## src/rtl/mapper_trap_ctrl.sv

```systemverilog
// mapper_trap_ctrl: oversampled Z80 I/O mapper. It holds the bank registers,
// queues trapped I/O violations in a FIFO and sequences NMI delivery.
module mapper_trap_ctrl #(
    parameter int unsigned NUM_BANKS  = 4,
    parameter int unsigned BANK_W     = 8,
    parameter int unsigned TRAP_DEPTH = 4,
    parameter int unsigned NMI_CYCLES = 8
) (
    input  logic                         clk,
    input  logic                         reset,
    input  logic [7:0]                   data_in,
    output logic [7:0]                   data_out,
    output logic                         data_oe,
    input  logic                         wr_n,
    input  logic                         rd_n,
    input  logic                         iorq_n,
    input  logic                         m1_n,
    input  logic [7:0]                   io_addr,
    input  logic                         io_enable,
    input  logic                         irq_sys_n,
    input  logic [$clog2(NUM_BANKS)-1:0] page,
    output logic                         iorq_sys_n,
    output logic                         irq_n,
    output logic                         nmi_n,
    output logic [BANK_W-1:0]            bank_out
);

    localparam int unsigned IW  = $clog2(NUM_BANKS);
    localparam int unsigned PW  = $clog2(TRAP_DEPTH);
    localparam int unsigned CW  = PW + 1;
    localparam int unsigned PCW = $clog2(NMI_CYCLES + 1);

    typedef enum logic [1:0] {N_IDLE, N_PULSE, N_WAIT} nmi_state_t;

    // sample stage (s_*) and previous-sample stage (p_*)
    logic       s_wr_n, s_rd_n, s_iorq_n, s_m1_n, s_io_enable, s_irq_sys_n;
    logic [7:0] s_io_addr, s_data_in;
    logic       p_wr_n, p_rd_n, p_iorq_n, p_m1_n, p_hit;
    logic [2:0] p_addr;
    logic [7:0] p_data_in;
    logic [1:0] warm;

    logic [3:0]        ctrl_q;
    logic [IW-1:0]     bank_index;
    logic [BANK_W-1:0] banks [NUM_BANKS];

    logic       v_act, v_dir, v_got;
    logic [7:0] v_port, v_data;

    logic [7:0] f_port [TRAP_DEPTH];
    logic [7:0] f_data [TRAP_DEPTH];
    logic       f_dir  [TRAP_DEPTH];
    logic [PW-1:0] wr_ptr, rd_ptr;
    logic [CW-1:0] count;
    logic          overflow;

    nmi_state_t state, next_state;
    logic [PCW-1:0] pcnt;
    logic nmi_n_d, nmi_busy;

    logic virtual_enable, nmi_enable, irq_intercept, force_irq;
    logic s_hit, ev_ok, io_start, io_end, p_map, reg_wr, pop_req, rd_active;
    logic push_req, do_push, do_pop, full, empty, ovf_set, clr_ovf;
    logic [7:0] rd_mux;

    assign virtual_enable = ctrl_q[0];
    assign nmi_enable     = ctrl_q[1];
    assign irq_intercept  = ctrl_q[2];
    assign force_irq      = ctrl_q[3];

    // forwarded I/O request is the only combinational output
    assign iorq_sys_n = iorq_n | (m1_n & ((io_enable & (io_addr[7:3] == 5'd0)) | virtual_enable));

    // event decode on sampled bus; blocked until both sample stages hold post-reset data
    always_comb begin
        s_hit     = s_io_enable && (s_io_addr[7:3] == 5'd0);
        ev_ok     = warm[1];
        io_start  = ev_ok && p_iorq_n && !s_iorq_n && s_m1_n;
        io_end    = ev_ok && !p_iorq_n && s_iorq_n;
        p_map     = ev_ok && !p_iorq_n && p_m1_n && p_hit;
        reg_wr    = p_map && !p_wr_n && s_wr_n;
        pop_req   = p_map && !p_rd_n && s_rd_n && (p_addr == 3'd6);
        rd_active = ev_ok && !s_iorq_n && s_m1_n && s_hit && !s_rd_n;
        clr_ovf   = reg_wr && (p_addr == 3'd1) && p_data_in[7];
        push_req  = io_end && v_act;
        full      = (count == CW'(TRAP_DEPTH));
        empty     = (count == '0);
        do_pop    = pop_req && !empty;
        do_push   = push_req && (!full || do_pop);
        ovf_set   = push_req && full && !do_pop;
    end

    // bus sampling; inactive level is 1
    always_ff @(posedge clk) begin
        if (reset) begin
            s_wr_n <= 1'b1; s_rd_n <= 1'b1; s_iorq_n <= 1'b1; s_m1_n <= 1'b1;
            s_io_enable <= 1'b0; s_irq_sys_n <= 1'b1;
            s_io_addr <= 8'hFF; s_data_in <= 8'hFF;
            p_wr_n <= 1'b1; p_rd_n <= 1'b1; p_iorq_n <= 1'b1; p_m1_n <= 1'b1;
            p_hit <= 1'b0; p_addr <= 3'd7; p_data_in <= 8'hFF;
            warm <= 2'b00;
        end else begin
            s_wr_n <= wr_n; s_rd_n <= rd_n; s_iorq_n <= iorq_n; s_m1_n <= m1_n;
            s_io_enable <= io_enable; s_irq_sys_n <= irq_sys_n;
            s_io_addr <= io_addr; s_data_in <= data_in;
            p_wr_n <= s_wr_n; p_rd_n <= s_rd_n; p_iorq_n <= s_iorq_n; p_m1_n <= s_m1_n;
            p_hit <= s_hit; p_addr <= s_io_addr[2:0]; p_data_in <= s_data_in;
            warm <= {warm[0], 1'b1};
        end
    end

    // mapper register writes commit on the write strobe rising edge
    always_ff @(posedge clk) begin
        if (reset) begin
            ctrl_q     <= 4'd0;
            bank_index <= '0;
            for (int i = 0; i < NUM_BANKS; i++) banks[i] <= '0;
        end else if (reg_wr) begin
            case (p_addr)
                3'd1: ctrl_q <= p_data_in[3:0];
                3'd2: bank_index <= p_data_in[IW-1:0];
                3'd3: banks[bank_index] <= p_data_in[BANK_W-1:0];
                default: ;
            endcase
        end
    end

    // violation capture: port and direction at start, first written data byte
    always_ff @(posedge clk) begin
        if (reset) begin
            v_act <= 1'b0; v_dir <= 1'b0; v_got <= 1'b0;
            v_port <= 8'hFF; v_data <= 8'hFF;
        end else begin
            if (io_start) begin
                v_act  <= virtual_enable && !s_hit;
                v_port <= s_io_addr;
                v_dir  <= !s_wr_n;
                v_got  <= !s_wr_n;
                v_data <= !s_wr_n ? s_data_in : 8'hFF;
            end else if (v_act && !s_wr_n && !v_got) begin
                v_dir  <= 1'b1;
                v_got  <= 1'b1;
                v_data <= s_data_in;
            end
            if (io_end) v_act <= 1'b0;
        end
    end

    // trap FIFO storage
    always_ff @(posedge clk) begin
        if (do_push) begin
            f_port[wr_ptr] <= v_port;
            f_data[wr_ptr] <= v_data;
            f_dir[wr_ptr]  <= v_dir;
        end
    end

    // trap FIFO pointers, occupancy and sticky overflow
    always_ff @(posedge clk) begin
        if (reset) begin
            wr_ptr <= '0; rd_ptr <= '0; count <= '0; overflow <= 1'b0;
        end else begin
            if (do_push) wr_ptr <= wr_ptr + PW'(1);
            if (do_pop)  rd_ptr <= rd_ptr + PW'(1);
            case ({do_push, do_pop})
                2'b10:   count <= count + CW'(1);
                2'b01:   count <= count - CW'(1);
                default: ;
            endcase
            if (ovf_set)      overflow <= 1'b1;
            else if (clr_ovf) overflow <= 1'b0;
        end
    end

    // NMI state register and pulse counter
    always_ff @(posedge clk) begin
        if (reset) begin
            state <= N_IDLE;
            pcnt  <= '0;
        end else begin
            state <= next_state;
            pcnt  <= (state == N_PULSE) ? pcnt + PCW'(1) : '0;
        end
    end

    // NMI next-state logic
    always_comb begin
        next_state = state;
        case (state)
            N_IDLE:  if (nmi_enable && (do_push || !empty)) next_state = N_PULSE;
            N_PULSE: if (pcnt == PCW'(NMI_CYCLES - 1)) next_state = N_WAIT;
            N_WAIT:  if (empty) next_state = N_IDLE;
            default: next_state = N_IDLE;
        endcase
    end

    // NMI outputs; nmi_n is registered from the next state so it aligns with N_PULSE
    always_comb begin
        nmi_n_d  = (next_state != N_PULSE);
        nmi_busy = (state != N_IDLE);
    end

    // register read multiplexer
    always_comb begin
        rd_mux = 8'hFF;
        case (s_io_addr[2:0])
            3'd0: rd_mux = {overflow, nmi_busy, empty, full, 4'(count)};
            3'd1: rd_mux = {4'd0, ctrl_q};
            3'd2: rd_mux = 8'(bank_index);
            3'd3: rd_mux = 8'(banks[bank_index]);
            3'd4: rd_mux = empty ? 8'hFF : f_port[rd_ptr];
            3'd5: rd_mux = empty ? 8'hFF : {7'd0, f_dir[rd_ptr]};
            3'd6: rd_mux = empty ? 8'hFF : f_data[rd_ptr];
            default: rd_mux = 8'hFF;
        endcase
    end

    // registered outputs
    always_ff @(posedge clk) begin
        if (reset) begin
            data_oe  <= 1'b0;
            data_out <= 8'hFF;
            nmi_n    <= 1'b1;
            irq_n    <= 1'b1;
            bank_out <= '0;
        end else begin
            data_oe  <= rd_active;
            data_out <= rd_active ? rd_mux : 8'hFF;
            nmi_n    <= nmi_n_d;
            irq_n    <= irq_intercept ? !force_irq : s_irq_sys_n;
            bank_out <= banks[page];
        end
    end

endmodule

```

## config.mk

```make
export PLATFORM = asap7
export DESIGN_NAME = mapper_trap_ctrl
export DESIGN_NICKNAME = d
export VERILOG_FILES = /design/src/rtl/mapper_trap_ctrl.sv
export SDC_FILE = /design/constraint.sdc
export NUM_CORES = 1
export LEC_CHECK = 0
export BUFFER_PORTS_ARGS = -buffer_cell BUFx2_ASAP7_75t_R
export CAP_MARGIN = 10
export CORE_ASPECT_RATIO = 0.75
export CORE_MARGIN = 3
export CORE_UTILIZATION = 25
export CORNER = TC
export CTS_CLUSTER_SIZE = 30
export DETAILED_ROUTE_END_ITERATION = 12
export PLACE_DENSITY = 0.52
export SYNTH_ARGS = -nofsm -noshare
export SYNTH_HDL_FRONTEND = slang
export SYNTH_SLANG_ARGS = --single-unit
```

## constraint.sdc

```tcl
# times in ps, capacitances in fF
create_clock -name clk -period 1020 [get_ports clk]
set_clock_uncertainty 15 [all_clocks]
set_input_delay 102 -clock clk [delete_from_list [all_inputs] [get_ports clk]]
set_output_delay 102 -clock clk [all_outputs]
set_load 2 [all_outputs]
```

; ---- Yosys cells after proc, flatten, opt, wreduce, memory -nomap -nowiden
; Memories as Yosys holds them, arrays and structs flattened. A register that Yosys moved wholly into a read port is not among the register bits.
; Index checks and enable logic that the tools add are counted.
; W data, S select, Z words.
[totals]
ff_bits = 89
latchBits = 0
mem_bits_rw = 100
romBits = 0
output_inout_bits = 20
elab_cells = 159
memories = 4
[classes]
add_sub_neg = 5
mul = 0
n_div = 0
order_cmp = 0
n_eq_ne = 17
shifts = 0
n_mux = 37
bitwise = 6
n_reduce_logical = 57
[memory_table]
columns = name, depth, width, read_ports, rd_ports_with_merged_regs, write_ports, line_no
row1 = banks, 4, 8, 2, 2, 4, 45  ; logic [BANK_W-1:0] banks [NUM_BANKS];
row2 = f_data, 4, 8, 1, 1, 1, 51  ; logic [7:0] f_data [TRAP_DEPTH];
row3 = f_port, 4, 8, 1, 1, 1, 50  ; logic [7:0] f_port [TRAP_DEPTH];
row4 = f_dir, 4, 1, 1, 1, 1, 52  ; logic f_dir [TRAP_DEPTH];
[ops]
columns = operator, count
row1 = $mux W8, 7
row2 = $pmux W8 S7, 1
row3 = $logic_and A1 B1 Y1, 28
row4 = $mux W2, 12
row5 = $eq A3 B3 Y1 const B, 5
row6 = $mux W1, 15
row7 = $eq A3 B2 Y1 const B, 4
row8 = $logic_not A1 Y1, 12
row9 = $logic_not A5 Y1, 2
row10 = $reduce_bool A2 Y1, 4
row11 = $reduce_or A8 Y1, 1
row12 = $eq A3 B1 Y1 const B, 2
row13 = $logic_not A3 Y1, 2
row14 = $pmux W2 S3, 1
row15 = $pmux W3 S2, 1
row16 = $reduce_or A2 Y1, 3
row17 = $add A2 B1 Y2 const B, 2
row18 = $add A4 B1 Y4 const B, 1
row19 = $eq A2 B1 Y1 const B, 2
row20 = $eq A2 B2 Y1 const B, 2
row21 = $eq A4 B3 Y1 const B, 1
row22 = $reduce_and A2 Y1, 2
row23 = $add A3 B1 Y3 const B, 1
row24 = $sub A3 B1 Y3 const B, 1
row25 = 6 further kinds, 10

; ---- Depth between registers and ports, before layout
; Gate-level depths: netlist (run 1).
[depth]
word_depth = 15
ltp_mapped = 9
mapped_depth_nobuf = 6

; ---- Least setup slack after synthesis (run 1)
; OpenSTA, ideal clock, no wires.
[synth_timing]
path_kind = flip-flop to flip-flop
from = register p_iorq_n
to = memory f_data[0][7]
setup_ps = 20.8
t_arrival_ps = 299.9
slack_ps = 684.3
stages_incl_launch_ff = 10
path_buffers = 3
synth_period_minus_slack_ps = 335.7
cell_sequence = DFFHQNx1 -> INVx1 -> OR3x1 -> OR5x1 -> BUFx6f -> AO21x2 -> OR3x1 -> BUFx6f -> BUFx12f -> AOI21x1
[synth_via]
elab_chain_len = 12
[synth_lines]
columns = item, line_no
row1 = from (decl), 38  ; logic p_wr_n, p_rd_n, p_iorq_n, p_m1_n, p_hit;
row2 = from (signal assigned), 106  ; p_wr_n <= s_wr_n; p_rd_n <= s_rd_n; p_iorq_n <= s_iorq_n; p_m1_n <= s_m1_n;
row3 = $logic_not A1 Y1 *, "79, 80"
row4 = $logic_and A1 B1 Y1 *, "79, 80"
row5 = $logic_and A1 B1 Y1 (2 in a row), 80  ; p_map = ev_ok && !p_iorq_n && p_m1_n && p_hit;
row6 = $logic_and A1 B1 Y1 (3 in a row), 82  ; pop_req = p_map && !p_rd_n && s_rd_n && (p_addr == 3'd6);
row7 = $logic_and A1 B1 Y1, 88  ; do_pop = pop_req && !empty;
row8 = $logic_or A1 B1 Y1, 89  ; do_push = push_req && (!full || do_pop);
row9 = $logic_and A1 B1 Y1 *, 89
row10 = $mux W1 *, 151  ; if (do_push) begin
row11 = $mux W1 (not written as such) *, 153  ; f_data[wr_ptr] <= v_data;
row12 = to (decl), 51
; Mark *: on every way between the ends. The rest lies on a longest branch, timed or not.

; ---- Worst setup path in the final report (run 1)
[layout_timing]
from = register count[0]
to = memory f_port[0][5]
[layout_via]
elab_chain_len = 7
[layout_lines]
columns = item, line_no
row1 = from (decl), 54  ; logic [CW-1:0] count;
row2 = from (signal assigned), 166  ; 2'b10: count <= count + CW'(1);
row3 = from (signal assigned), 167  ; 2'b01: count <= count - CW'(1);
row4 = $logic_not A3 Y1, 87  ; empty = (count == '0);
row5 = $logic_not A1 Y1, 88
row6 = $logic_and A1 B1 Y1, 88
row7 = $logic_or A1 B1 Y1 *, 89
row8 = $logic_and A1 B1 Y1 *, 89
row9 = $mux W1 *, 151
row10 = $mux W1 (not written as such) *, 152  ; f_port[wr_ptr] <= v_port;
row11 = to (decl), 50
; Marks and branches as above.

==> results of run 1 <==
-- cell type report --
cell class | instances | area share
clock buffers | 18 | 0.0317
clock inverters | 4 | 0.00462
inverters | 104 | 0.0328
multi-input cells | 622 | 0.445
flip-flops and latches | 201 | 0.422
well taps | 181 | 0.0380
repair buffers | 48 | 0.0255
-- routing by layer --
metal | vias to the layer above | share of wire | global-route usage
M1 | 3312 | - | -
M2 | 4614 | 0.52 | 0.120
M3 | 362 | 0.36 | 0.0596
M4 | 41 | 0.093 | 0.0164
M5 | 0 | 0.024 | 0.00845
M6 | 0 | 0 | 0
M7 | - | 0 | 0
-- cell usage after synthesis, drive strengths merged (18+ instances only) --
cell	count
BUF	59
NAND2	149
AND3	18
OA21	57
OA211	69
OAI21	28
OR3	70
AOI21	41
OR2	25
AND2	65
DFFHQN	201
AO21	30
INV	104
-- per-stage QoR --
step / setup WS [ps] / std cells / utilization
after floorplan: 684 / 986 / -
after global placement: 578 / 1156 / 0.262
final: 562 / 1178 / 0.272
after CTS: 561 / 1178 / 0.272
after global routing: 545 / 1178 / 0.272
after detailed placement: 571 / 1156 / 0.262
-- kinds of logic after synthesis --
logic type,count (synthesis),share of synthesized area
and+or+nand+nor,360,0.248
AOI/OAI and AO/OA,257,0.223
DFF,201,0.452
buffers and inverters,163,0.0716
xor gates and xnor gates,5,0.00618
-- worst min path at each step --
| stage | depth (start not counted) | endpoint | slack [ps] | from |
|---|---|---|---|---|
| 6_report | 2 | s_data_in[2] | 25 | data_in[2] |
| 5_1_grt | 2 | s_data_in[4] | 19 | data_in[4] |
| 4_1_cts | 2 | s_io_enable | 22 | io_enable |
| 3_5_place_dp | 1 | warm[1] | 34 | warm[0] |
| 3_3_place_gp | 1 | warm[1] | 34 | warm[0] |
| 2_1_floorplan | 1 | p_data_in[0] | 34 | s_data_in[0] |
-- worst max-delay path, cell delays in order, from the launching register on --
cell and delay (ps):
DFFHQNx1 73, AND3x1 84, OR5x1 86, AO21x2 44
OR3x1 99, AOI21x1 28
-- flip-flops by register name, summed over array words and instances, names as in the netlist, 3 cells and up, named ones only --
register and flops:
v_data 8, banks 32, ctrl_q 4, f_data 32
f_dir 4, count 3, data_out 8, s_data_in 8
p_data_in 8, pcnt 4, s_io_addr 8, v_port 8
bank_out 8, p_addr 3, f_port 32
-- power by group through the flow --
stage / clock (mW) / combinational (mW) / sequential (mW)
after floorplan: 0 / 0.0123 / 0.245
after global placement: 0 / 0.0153 / 0.247
after detailed placement: 0 / 0.0153 / 0.247
after CTS: 0.181 / 0.0154 / 0.240
after global routing: 0.188 / 0.0161 / 0.239
final: 0.179 / 0.0151 / 0.239
==> flow_summary.toml, run 1 <==
[outcome]
status = "complete, no violations"

[sta]
worst_pin_slew_ps = 229
hold_viol = 0
fin_crit_ps = 458
rsz0062_at_grt = "false"
timing.final.crit_share = 0.449
hold_slack_ps = 24.7
slew_viol_final = 0
finalSetupTns_ps = 0
finalSetupViolations = 0
clock.fmax_ghz = 2.18
max-slew-margin-rel = 0.285

[cts]
clkSlewWorstSetupHoldPaths_ps = 17
postCtsHoldBufs = 0
cts.sinks = 201
cts_tree = "built"
clock_latency_ps = 84
numCtsBuffers = 13
post_cts_resized = 0
cts-root-buf = "BUFx8"
cts-htree-levels = 1
cts_setup_buffers = 0
cts_buffer_depth = 3

[place]
place.gp.congestion = 0.550
post_dp_cell_area_um2 = 134
port_buffers = 45
dp.final_hpwl_um = 2140

[global_route]
grt_pass1_wl_um = 4310
grt_overflow_total = 0
grt_usage = 0.0413
grt_pass1_vias = 6996
grt_max_degree = 65

[drt]
route.detailed.drc = 0
drtIter0Drc = 229
vias = 8329
route.m4.wl_um = 277
totalWireLength_um = 2970
drt_first_pass_iters = 4
m2Wirelength_um = 1540
dr_wl_m3_um = 1080
viasPerCell = 7.07
ant_nets = 0
avgRoutedWirePerCell_um = 2.52

[power_and_ir_drop]
internal_power_mw = 0.334
power_mw = 0.433
leakage_nw = 134
seq_power_share = 0.552
combPwrFrac = 0.035
p_per_area_mw_per_mm2 = 3120
p_switching_mw = 0.0986
power.share.clock = 0.413
netSwitchingFraction = 0.228
ir_drop_mv = 1.10

[floorplan]
start_util = 0.254
die_w_um = 32.3
core_area_um2 = 510
die_h_um = 25.7
placement_rows = 72
io_pins = 46
dieArea_um2 = 831

[yosys]
yosysTopAreaCellShare = 0.452
synth-seq-cells = 201
synth_cells = 986
syn_area_per_cell_um2 = 0.132
synthTopCellsByArea = "DFFHQNx1, NAND2x1, OA211x2"
ys_seq_area_frac = 0.452
yosys_warnings = 1
synth_fp_nets = 1012
yosysTopAreaCell = "DFFHQNx1"
yosys_most_used_dff = "DFFHQNx1"
synthArstFlopShare = 0
yosysUniqueCellTypes = 32
syn_area_um2 = 130

[worst_setup_path]
endpoint_kind = "register"
rr_endpoint = "f_port[0][5]"
r2r_slack_ps = 562
worstPathRequired_ps = 1066
timing.rr.start = "count[0]"
worstRegToRegCells = 5
path_max_fanout = 21
critPathArrivalTime_ps = 504
crit_end = "f_port[0][5]"
cp-start-kind = "register"
worstSetupStartpoint = "count[0]"
critPathKind = "reg -> reg"

[cells_and_area]
layout-drive-gt1-share = 0.298
nets = 1016
antenna_cells = 0
final_cell_area_um2 = 139
multiInputGateArea_um2 = 61.9
final_common_cell = "DFFHQNx1"
filler_cell_count = 2219
final_cell_mix = "DFFHQNx1, NAND2x1, INVx1, OR3x1, OA211x2"
seq_area_um2 = 58.6
synthToLayoutAreaGrowth_pct = 7.05

[hold_path]
hp-class = "in -> reg"

[job]
drv_cap = 0
Note: power is estimated with default switching activity, not from simulation.
==> run 2: changes to the inputs <==
==> constraint.sdc (replaced) <==
# times in ps, capacitances in fF
create_clock -name clk -period 470 [get_ports clk]
set_clock_uncertainty 15 [all_clocks]
set_input_delay 47 -clock clk [delete_from_list [all_inputs] [get_ports clk]]
set_output_delay 47 -clock clk [all_outputs]
set_load 2 [all_outputs]
==> flow_summary.toml, run 2 (same netlist as run 1, synthesis figures left out) <==
[cells_and_area]
filler_cell_count = 2279
layoutNonFillerInstCount = 1227
antenna_cells = 0
layout-drive-gt1-share = 0.331
final_cell_mix = "DFFHQNx1, NAND2x1, INVx1, BUFx2, OR3x1"
synthToLayoutAreaGrowth_pct = 9.80
seq_area_um2 = 58.6
nets = 1067
final_cell_area_um2 = 143
multiInputGateArea_um2 = 61.9
final_common_cell = "DFFHQNx1"
post-route-util = 0.279
reg_top3 = "banks (32), f_data (32), f_port (32)"

[outcome]
status = "complete, no violations"

[floorplan]
io_pins = 46
placement_rows = 72
die_h_um = 25.7
start_util = 0.254
core_area_um2 = 510
dieArea_um2 = 831
die_w_um = 32.3

[drt]
totalWireLength_um = 3020
avgRoutedWirePerCell_um = 2.46
dr_wl_m3_um = 1160
ant_nets = 0
top_layer_used = "M6"
viasPerCell = 6.97
route.m4.wl_um = 275
drt_first_pass_iters = 4
m2Wirelength_um = 1520
route.detailed.drc = 0
drtIter0Drc = 222
vias = 8553

[worst_setup_path]
path_buf_inv = 0
critPathArrivalTime_ps = 416
path_max_fanout = 33
r2r_slack_ps = 104
crit_family = "compound AO/OA/AOI/OAI gates"
worstPathRequired_ps = 520
endpoint_kind = "register"
slowest_stage = "OA211x2"
cp-start-kind = "register"
critPathKind = "reg -> reg"
path_cells = "AND2x2 > NAND2x1 > AND5x1 > OA211x2 > OA21x2"
critPathMaxStageDelay_ps = 90

[sta]
timing.final.crit_share = 0.779
max-slew-margin-rel = 0.504
layout_setup_ws_ps = 104
finalSetupTns_ps = 0
slew_viol_final = 0
fin_crit_ps = 366
finalSetupViolations = 0
clock.fmax_ghz = 2.73
hold_slack_ps = 5.13
rsz0062_at_grt = "false"
worst_pin_slew_ps = 159
hold_viol = 0

[cts]
clock_latency_ps = 82
cts.sinks = 201
cts_tree = "built"
cts-root-buf = "BUFx8"
cts_setup_buffers = 0
clkSlewWorstSetupHoldPaths_ps = 18
cts_buffer_depth = 3
numCtsBuffers = 13
cts-htree-levels = 1

[place]
port_buffers = 45
place_ws_ps = 108
place.gp.congestion = 0.553
placed_cells = 1163
dp.final_hpwl_um = 2180
post_dp_cell_area_um2 = 135

[power_and_ir_drop]
leakage_nw = 138
p_per_area_mw_per_mm2 = 6540
power_mw = 0.931
ir_drop_mv = 2.32

[global_route]
grt_pass1_vias = 7412
grt_usage = 0.0420
grt_overflow_total = 0
grt_max_degree = 52
grt_pass1_wl_um = 4370

[hold_path]
hp-class = "in -> reg"

[job]
drv_cap = 0
==> run 2: changes by cell type in the layout (fill, tap and decap cells not counted) <==
cell / delta
INVx8: -1
BUFx10: -1
CKINVDCx11: +1
BUFx3: +6
INVx3: -1
CKINVDCx10: -1
BUFx2: +45
BUFx6f: +1
==> run 2: worst min-delay path, stage by stage <==
cell and delay (ps):
BUFx2 15, BUFx2 18, BUFx2 17, AND2x2 17
==> run 2: final cells by class <==
| class | instances | share of cell area |
|---|---|---|
| Multi-Input combinational cell | 622 | 0.434 |
| Sequential cell | 201 | 0.411 |
| Inverter | 104 | 0.0320 |
| Timing Repair Buffer | 99 | 0.0521 |
| Clock inverter | 2 | 0.00317 |
| Tap cell | 181 | 0.0370 |
| Clock buffer | 18 | 0.0300 |
==> run 2: layer usage <==
layer,GRT usage,vias up
M6,0,0
M2,0.116,4693
M7,0,-
M3,0.0651,397
M1,-,3412
M4,0.0173,49
M5,0.00793,2
==> run 2: path summary, 6_finish.rpt <==
check             from           end  depth (start not counted)
min reg2reg    warm[0]       warm[1]                          1
max           count[0]  f_port[1][1]                          5
min          io_enable   s_io_enable                          4
max reg2reg   count[0]  f_port[1][1]                          5
==> run 2: power breakdown <==
part,switching [mW],internal (mW),leakage (nW)
combinational,0.0206,0.0191,87.1
sequential,0.00744,0.512,43.7
clock,0.181,0.191,6.84
==> run 2: what timing repair did <==
item                      CTS  global route
hold buffers               44             0
hold endpoints to repair   22             0
gates resized for setup     0             0
==> run 3: changes to the inputs <==
--- a/config.mk
+++ b/config.mk
@@ -5,6 +5,7 @@
 export SDC_FILE = /design/constraint.sdc
 export NUM_CORES = 1
 export LEC_CHECK = 0
+export ABC_AREA = 1
 export BUFFER_PORTS_ARGS = -buffer_cell BUFx2_ASAP7_75t_R
 export CAP_MARGIN = 10
 export CORE_ASPECT_RATIO = 0.75
==> constraint.sdc (replaced) <==
# times in ps, capacitances in fF
create_clock -name clk -period 380 [get_ports clk]
set_clock_uncertainty 15 [all_clocks]
set_input_delay 38 -clock clk [delete_from_list [all_inputs] [get_ports clk]]
set_output_delay 38 -clock clk [all_outputs]
set_load 2 [all_outputs]
==> flow_summary.toml, run 3 <==
[cts]
numCtsBuffers = 14
post_cts_resized = 0
cts_buffer_depth = 3
cts-root-buf = "BUFx8"
clock_latency_ps = 82
clkSlewWorstSetupHoldPaths_ps = 17
cts_tree = "built"
cts.sinks = 201
cts-htree-levels = 1

[place]
port_buffers = 45
place.gp.congestion = 0.531
dp.final_hpwl_um = 2140

[sta]
rsz0062_at_grt = "false"
max-slew-margin-rel = 0.511
hold_slack_ps = 5.56
finalSetupTns_ps = 0
timing.final.crit_share = 0.907
clock.fmax_ghz = 2.90
fin_crit_ps = 345
slew_viol_final = 0
finalSetupViolations = 0
hold_viol = 0
worst_pin_slew_ps = 156

[worst_setup_path]
cp-start-kind = "register"
rr_endpoint = "f_port[2][4]"
critPathArrivalTime_ps = 400
critPathKind = "reg -> reg"
path_max_fanout = 34
r2r_slack_ps = 35
timing.rr.start = "count[2]"
worstRegToRegCells = 8
worstPathRequired_ps = 435
endpoint_kind = "register"

[drt]
route.m4.wl_um = 184
dr_wl_m3_um = 1290
route.detailed.drc = 0
viasPerCell = 6.55
avgRoutedWirePerCell_um = 2.23
vias = 8521
ant_nets = 0
drtIter0Drc = 106
drt_first_pass_iters = 4
totalWireLength_um = 2900
m2Wirelength_um = 1340

[yosys]
yosysMostFrequentCell = "DFFHQNx1"
synthTopCellsByArea = "DFFHQNx1, OAI21x1, NAND2x1"
yosys_warnings = 1
yosysUniqueCellTypes = 31
yosysTopAreaCellShare = 0.439
synth_cells = 1018
yosysTopAreaCell = "DFFHQNx1"
synth-seq-cells = 201
ys_seq_area_frac = 0.439
yosys_most_used_dff = "DFFHQNx1"
syn_area_per_cell_um2 = 0.131
synth_fp_nets = 1044
syn_area_um2 = 134
synthArstFlopShare = 0
synthTopCellsByCount = "DFFHQNx1, NAND2x1, AO21x1"

[cells_and_area]
synthToLayoutAreaGrowth_pct = 11.1
final_common_cell = "DFFHQNx1"
antenna_cells = 0
final_cell_mix = "DFFHQNx1, NAND2x1, AO21x1, OAI21x1, INVx1"
seq_area_um2 = 58.6
reg_top3 = "banks (32), f_data (32), f_port (32)"
nets = 1138
layout-drive-gt1-share = 0.218
filler_cell_count = 2446
multiInputGateArea_um2 = 63.9

[outcome]
status = "complete, no violations"

[power_and_ir_drop]
ir_drop_mv = 3.59
leakage_nw = 142
power_mw = 1.23
p_per_area_mw_per_mm2 = 8300

[global_route]
grt_max_degree = 38
grt_overflow_total = 0
grt_pass1_wl_um = 4390
grt_pass1_vias = 7798
grt_usage = 0.0404

[floorplan]
core_area_um2 = 525
placement_rows = 73
dieArea_um2 = 851
io_pins = 46
die_w_um = 32.7
die_h_um = 26.0
start_util = 0.255

[hold_path]
hp-start = "reset"
hp-class = "in -> reg"
holdPathStages = 4
min_to = "count[1]"

[job]
drv_cap = 0
-- run 3: final cells by class --
| class | count | area share |
|---|---|---|
| repair buffers | 128 | 0.0645 |
| inverters | 125 | 0.0372 |
| multi-input cells | 642 | 0.430 |
| clock buffers | 20 | 0.0343 |
| well taps | 183 | 0.0359 |
| clock inverters | 2 | 0.00285 |
| flip-flops and latches | 201 | 0.395 |
-- run 3: through the flow --
step / cell area, µm² / instances / worst slack, ps / util
final: 148 / 1301 / 35.5 / 0.283
after global routing: 148 / 1301 / 18.6 / 0.283
after CTS: 148 / 1301 / 41.7 / 0.283
after detailed placement: 138 / 1209 / 50.4 / 0.263
after global placement: 138 / 1209 / 55.2 / 0.263
after floorplan: 134 / 1018 / 84.1 / -
-- run 3: power breakdown --
group	internal [mW]	switching, mW
Sequential	0.639	0.00841
Combinational	0.0355	0.0410
Clock	0.281	0.227
Total	0.956	0.276
-- run 3: what timing repair did --
action,CTS,global route
endpoints found under the hold margin,34,0
setup buffers,0,0
hold buffers,70,0
endpoints found under the setup margin,0,0
-- run 3: how the worst max path moves through the flow --
stage	slack, ps	depth (start not counted)	startpoint	endpoint
5_1_grt	19	8	count[2]	f_port[2][4]
4_1_cts	42	8	count[2]	f_port[3][4]
2_1_floorplan	84	10	count[0]	f_dir[3]
3_5_place_dp	50	8	count[2]	f_port[2][4]
6_report	35	8	count[2]	f_port[2][4]
3_3_place_gp	55	8	count[2]	f_port[0][7]
-- run 3: cells by family after synthesis --
family / count (synthesis) / synth area share
AO/OA/AOI/OAI: 338 / 0.264
AND/OR/NAND/NOR: 303 / 0.213
flip-flops: 201 / 0.439
buffers and inverters: 175 / 0.0831
XOR/XNOR: 1 / 0.00120
-- run 3: layer usage --
layer,GRT usage,part of all wire,up-vias
M1,-,-,3493
M2,0.101,0.46,4713
M3,0.0747,0.44,262
M4,0.0113,0.063,53
M5,0.00891,0.030,0
M6,0,0,0
M7,0,0,-
-- run 3: worst max-delay path, stage by stage (launching register included) --
cell and delay (ps):
DFFHQNx1 80, INVx1 28, AND3x1 35, INVx1 20, NOR2x2 16, NOR2x2 20
AND2x4 55, NAND2x1 32, OAI21x1 15
